==> src/rtl/mem_io_pkg.sv <==
// ---------------------------------------------------------------------------
// mem_io_pkg
// Shared constants for the MEM stage memory-mapped I/O region.
// The I/O region is selected by address bit IO_SEL_BIT. Inside it, the
// register is chosen by the low address byte. Bits [1:0] are ignored because
// every access is a full word.
// ---------------------------------------------------------------------------
package mem_io_pkg;

    localparam int IO_SEL_BIT = 7;

    localparam logic [7:0] ADDR_OUT0 = 8'h80;
    localparam logic [7:0] ADDR_OUT1 = 8'h84;
    localparam logic [7:0] ADDR_OUT2 = 8'h88;
    localparam logic [7:0] ADDR_IN0  = 8'hC0;
    localparam logic [7:0] ADDR_IN1  = 8'hC4;
    localparam logic [7:0] ADDR_CNT  = 8'hC8;

    // Decoded I/O target. Every unmapped address collapses to IO_NONE.
    typedef enum logic [2:0] {
        IO_NONE = 3'd0,
        IO_OUT0 = 3'd1,
        IO_OUT1 = 3'd2,
        IO_OUT2 = 3'd3,
        IO_IN0  = 3'd4,
        IO_IN1  = 3'd5,
        IO_CNT  = 3'd6
    } ioTarget_t;

    // Word-aligned decode of the low address byte. The caller qualifies the
    // result with the region-select bit.
    function automatic ioTarget_t decodeIo(input logic [7:0] addr);
        logic [7:0] wordAddr;
        wordAddr = {addr[7:2], 2'b00};
        case (wordAddr)
            ADDR_OUT0: decodeIo = IO_OUT0;
            ADDR_OUT1: decodeIo = IO_OUT1;
            ADDR_OUT2: decodeIo = IO_OUT2;
            ADDR_IN0:  decodeIo = IO_IN0;
            ADDR_IN1:  decodeIo = IO_IN1;
            ADDR_CNT:  decodeIo = IO_CNT;
            default:   decodeIo = IO_NONE;
        endcase
    endfunction

endpackage

==> src/rtl/io_input_sync.sv <==
// ---------------------------------------------------------------------------
// io_input_sync
// Two-flop synchronizer for a bus of asynchronous input bits. Each bit is
// synchronized independently. The bus is therefore not coherent while it is
// changing, which is acceptable for slowly changing switch inputs.
// Ports:
//   clock    - destination clock
//   resetn   - synchronous active-low reset; clears both stages
//   async_i  - asynchronous input bus
//   sync_o   - second-stage (synchronized) value
// ---------------------------------------------------------------------------
module io_input_sync #(
    parameter int WIDTH = 32
) (
    input  logic             clock,
    input  logic             resetn,
    input  logic [WIDTH-1:0] async_i,
    output logic [WIDTH-1:0] sync_o
);

    logic [WIDTH-1:0] stage1_q;
    logic [WIDTH-1:0] stage2_q;

    // First stage may go metastable. The second stage gives it a full cycle
    // to resolve before anything downstream looks at it.
    always_ff @(posedge clock) begin
        if (!resetn) begin
            stage1_q <= '0;
            stage2_q <= '0;
        end else begin
            stage1_q <= async_i;
            stage2_q <= stage1_q;
        end
    end

    assign sync_o = stage2_q;

endmodule

==> src/rtl/mem_stage_io.sv <==
// ---------------------------------------------------------------------------
// mem_stage_io
// MEM stage of the five-stage pipeline. It holds a word-addressed data RAM
// and a small memory-mapped I/O block (three output registers, two
// synchronized input ports and a free-running cycle counter).
// Ports:
//   clock, resetn       - stage clock, synchronous active-low reset
//   malu                - byte address from EXE/MEM (bit 7 selects I/O)
//   mb                  - store data from EXE/MEM
//   mwmem               - store enable from EXE/MEM
//   in_port0, in_port1  - asynchronous external inputs
//   mmo                 - combinational load data to MEM/WB
//   out_port0..2        - output port registers
// ---------------------------------------------------------------------------
module mem_stage_io
    import mem_io_pkg::*;
#(
    parameter int RAM_WORDS = 32
) (
    input  logic        clock,
    input  logic        resetn,
    input  logic [31:0] malu,
    input  logic [31:0] mb,
    input  logic        mwmem,
    input  logic [31:0] in_port0,
    input  logic [31:0] in_port1,
    output logic [31:0] mmo,
    output logic [31:0] out_port0,
    output logic [31:0] out_port1,
    output logic [31:0] out_port2
);

    localparam int AW = (RAM_WORDS > 1) ? $clog2(RAM_WORDS) : 1;

    logic [31:0] ram [RAM_WORDS];

    logic          ioSel;
    ioTarget_t     ioTarget;
    logic [AW-1:0] ramAddr;
    logic          ramWrite;
    logic          ioWrite;

    logic [31:0] outPort0_q, outPort0_d;
    logic [31:0] outPort1_q, outPort1_d;
    logic [31:0] outPort2_q, outPort2_d;
    logic [31:0] counter_q,  counter_d;

    logic [31:0] inSync0;
    logic [31:0] inSync1;

    // Address decode. The RAM index wraps modulo the RAM depth, so RAM words
    // alias through the whole RAM half of the low byte. High address bits
    // play no part in the decode.
    always_comb begin
        ioSel    = malu[IO_SEL_BIT];
        ioTarget = ioSel ? decodeIo(malu[7:0]) : IO_NONE;
        ramAddr  = AW'(malu[6:2]) & AW'(RAM_WORDS - 1);
        ramWrite = resetn && mwmem && !ioSel;
        ioWrite  = resetn && mwmem && ioSel;
    end

    io_input_sync #(.WIDTH(32)) uSync0 (
        .clock  (clock),
        .resetn (resetn),
        .async_i(in_port0),
        .sync_o (inSync0)
    );

    io_input_sync #(.WIDTH(32)) uSync1 (
        .clock  (clock),
        .resetn (resetn),
        .async_i(in_port1),
        .sync_o (inSync1)
    );

    // Data RAM: synchronous write, asynchronous read. It has no reset, so its
    // contents survive a mid-run reset. The write is gated by resetn so that
    // a store in a reset cycle is dropped.
    always_ff @(posedge clock) begin
        if (ramWrite) begin
            ram[ramAddr] <= mb;
        end
    end

    // Next state for the I/O registers. A store to the counter address takes
    // priority over the free-running increment.
    always_comb begin
        outPort0_d = outPort0_q;
        outPort1_d = outPort1_q;
        outPort2_d = outPort2_q;
        counter_d  = counter_q + 32'd1;
        if (ioWrite) begin
            case (ioTarget)
                IO_OUT0: outPort0_d = mb;
                IO_OUT1: outPort1_d = mb;
                IO_OUT2: outPort2_d = mb;
                IO_CNT:  counter_d  = mb;
                default: ;
            endcase
        end
    end

    // I/O state registers. Reset takes precedence over any store in the
    // same cycle.
    always_ff @(posedge clock) begin
        if (!resetn) begin
            outPort0_q <= '0;
            outPort1_q <= '0;
            outPort2_q <= '0;
            counter_q  <= '0;
        end else begin
            outPort0_q <= outPort0_d;
            outPort1_q <= outPort1_d;
            outPort2_q <= outPort2_d;
            counter_q  <= counter_d;
        end
    end

    // Load path: purely combinational from the address. Reads see the
    // pre-store value, which gives read-before-write in the store cycle.
    always_comb begin
        mmo = 32'h0;
        if (!ioSel) begin
            mmo = ram[ramAddr];
        end else begin
            case (ioTarget)
                IO_OUT0: mmo = outPort0_q;
                IO_OUT1: mmo = outPort1_q;
                IO_OUT2: mmo = outPort2_q;
                IO_IN0:  mmo = inSync0;
                IO_IN1:  mmo = inSync1;
                IO_CNT:  mmo = counter_q;
                default: mmo = 32'h0;
            endcase
        end
    end

    assign out_port0 = outPort0_q;
    assign out_port1 = outPort1_q;
    assign out_port2 = outPort2_q;

endmodule
==> config.mk <==
export PLATFORM = ihp-sg13g2
export DESIGN_NAME = mem_stage_io
export DESIGN_NICKNAME = d
export VERILOG_FILES = /design/src/rtl/mem_io_pkg.sv /design/src/rtl/io_input_sync.sv /design/src/rtl/mem_stage_io.sv
export SDC_FILE = /design/constraint.sdc
export NUM_CORES = 1
export LEC_CHECK = 0
export ABC_CLOCK_PERIOD_IN_PS = 3670
export BUFFER_PORTS_ARGS = -buffer_cell sg13g2_buf_2
export CORE_MARGIN = 20
export CORE_UTILIZATION = 55
export CTS_CLUSTER_DIAMETER = 40
export DETAILED_ROUTE_END_ITERATION = 8
export PLACE_DENSITY = 0.81
export SLEW_MARGIN = 40
export SYNTH_ARGS = -nofsm -noshare
export SYNTH_HDL_FRONTEND = slang
export SYNTH_HIERARCHICAL = 1
export SYNTH_SLANG_ARGS = --single-unit
==> constraint.sdc <==
create_clock -name clock -period 3.67 [get_ports clock]
set_clock_uncertainty 0.2 [all_clocks]
set_input_delay 0.367 -clock clock [delete_from_list [all_inputs] [get_ports clock]]
set_output_delay 0.367 -clock clock [all_outputs]
set_load 0.1 [all_outputs]
==> impl_metrics.ini <==
[placement]
place_congestion = 0.570
port_buffers = 232
dp_hpwl_mm = 184
post_dp_cell_area_sq_um = 122000

[logic_synthesis]
yosys_warnings = 5
synth_top_area_share_pct = 55.3
syn_area_sq_um = 113000
yosys-top-cells-count = mux2_1 (1508), dfrbpq_1 (1280), nand3_1 (434), nand2_1 (268), o21ai_1 (159)
synth-seq-cells = 1280
syn_inst = 4829
netlist_top_cells_area = dfrbpq_1 (55%), mux2_1 (24%), nand3_1 (3.5%)
synth.avg_cell_area_sq_um = 23.5
ys_dominant_reg_cell = dfrbpq_1
synth_top_area_cell = dfrbpq_1
yosysMostFrequentCell = mux2_1
yosysSeqAreaShare_pct = 55.3
yosysUniqueCellTypes = 38

[cts]
postCtsSetupBuffers = 0
clockRootBuffer = buf_16
ctsHtreeMaxLevel = 5
numCtsBuffers = 260
cts_num_sinks = 1280
clk_path_buf_depth = 4
cts_tree = built
worstSkewPairLatency_ps = 440
cts.clk_slew.worst_paths_ps = 30

[worst_hold_path]
worstHoldPathType = register to register
min_to = uSync1/sync_o[9]
holdPathStages = 1
worstHoldStart = uSync1/stage1_q[9]

[grt]
grt_use_total_pct = 13.5
antenna_found_initial = 1
grt_pass1_wl_mm = 377
grt-ovfl-total = 0
grt_pass1_vias = 45200
grt_max_degree = 17

[status]
outcome = complete, but fails checks
violations = max-fanout violations

[timing]
relSlewSlack_pct = 58.8
setup_violations = 0
final_hold_viol_count = 0
rsz0062_at_grt = no
drv_slew = 0
worstMarginPinSlew_ps = 1030
layout_min_cycle_time_ps = 3330
fmax_mhz = 300
finalCritPeriodShare_pct = 90.8
setup_tns_ps = 0
drv_fanout = 1

[worst_setup_path]
worstPathArrival_ps = 2760
worstSetupPathType = input port to primary output
cp_max_fo = 8
worstSetupEndpointType = primary output
cp-start-kind = input port
regToRegStartpoint = counter_q[9]
worst_r2r_endpoint = counter_q[28]
r2r_cells = 6
required_ps = 3100
r2r_setup_slack_ps = 1790

[floorplan]
fp.dieH_um = 494
coreArea_sq_um = 204000
dieArea_sq_um = 244000
tap_cells = 0
boundaryPins = 259
dieWidth_um = 494
rows = 119
start_util_pct = 55.6

[route]
ant_nets = 0
metal3_length_mm = 113
first_pass_iters = 5
route.detailed.drc = 0
vias_per_cell = 6.35
wl_metal4_mm = 16.1
totalWireLength_mm = 261
wl_metal2_mm = 131
wl_per_cell_um = 37.1
via_count = 44700
drt_iter0_drc = 3341

[run]
max_cap_viol_count = 0

[pwr]
p_leak_nw = 5340
ir_worst_vdd_mv = 4.63
powerDensity_nw_per_um2 = 289

[cells_and_area]
final_area_sq_um = 138000
n_fill_cell = 8232
nets = 7008
antenna_cells = 0
drive_above_1_share_pct = 11.4
final_util_pct = 67.6
area_growth_pct = 21.6
-- how the worst max path moves through the flow --
stage                 start  endpoint  slack [ps]  cells after the start
floorplan           malu[2]   mmo[22]        1310                      8
detailed placement  malu[2]   mmo[20]         120                     12
global route        malu[2]   mmo[20]         170                     12
finish              malu[2]   mmo[20]         340                     12
CTS                 malu[2]   mmo[20]          60                     12
global placement    malu[2]   mmo[20]          80                     12
-- flip-flops by register name (all words and copies together) (netlist names) --
register and cells:
uSync1/stage1_q 32, ram 1024, out_port0 32, uSync0/stage1_q 32, uSync1/sync_o 32, out_port1 32, out_port2 32, uSync0/sync_o 32
counter_q 32
-- stage by stage --
stage               total power [mW]  hold slack [ps]  instances  setup WS [ps]
floorplan                       22.1             48.9       6106           1310
global placement                22.5             50.1       6519           75.5
detailed placement              22.6             50.8       6519            119
CTS                             39.7            0.980       7036           57.6
global route                    40.5             43.1       7036            170
finish                          39.8             59.2       7036            339
-- placed cells by master, fill, tap and decap left out, drive strengths merged, types with 96 or more instances in the layout --
master | Yosys | final
inv | 2 | 103
o21ai | 159 | 159
a22oi | 97 | 97
tiehi | 3 | 1280
buf | 561 | 1295
dlygate4sd3 | 0 | 96
nand4 | 131 | 131
dfrbpq | 1280 | 1280
and2 | 145 | 145
nand2 | 272 | 272
mux2 | 1508 | 1508
nand3 | 434 | 434
-- area by class of cell --
class | instances | area [sq um] | area share, %
flip-flops and latches | 1280 | 62700 | 45.5
inverters | 2 | 10.9 | 0.00790
repair buffers | 1071 | 9710 | 7.04
multi-input cells | 2982 | 41700 | 30.3
tie cells | 1280 | 9290 | 6.74
clock inverters | 101 | 731 | 0.530
clock buffers | 320 | 13700 | 9.93
-- where the power goes --
part / switching, mW / internal (mW) / total, mW
Clock: 5.16 / 12.0 / 17.2
Sequential: 0.350 / 20.2 / 20.6
Combinational: 1.08 / 0.999 / 2.08
-- metal layers --
metal | vias to the layer above | global-route usage [%] | part of all wire [%]
Metal1 | 21200 | - | -
Metal2 | 21500 | 33.0 | 50
Metal3 | 1964 | 21.1 | 43
Metal4 | 33 | 1.11 | 6.2
Metal5 | - | 0 | 0.11
-- repair_timing --
item	CTS	global route
resized for setup	0	2
hold endpoints to repair	176	0
hold buffers	96	0
setup endpoints to repair	0	2
-- logic make-up after synthesis --
| kind of cell | synth area share (%) |
|---|---|
| DFF | 55.3 |
| and+or+nand+nor | 9.44 |
| AOI/OAI and AO/OA | 2.37 |
| buffers and inverters | 7.92 |
| xor gates and xnor gates | 0.307 |
| muxes | 24.7 |
| other | 0.0192 |
-- worst max-delay path: stages --
cell,delay [ps]
buf_2,130
buf_2,180
buf_2,200
buf_1,220
buf_1,250
mux2_1,210
nand3_1,60
nand4_1,210
nor4_2,410
buf_1,220
o21ai_1,140
buf_8,150
Power figures use the tool's default switching activity.
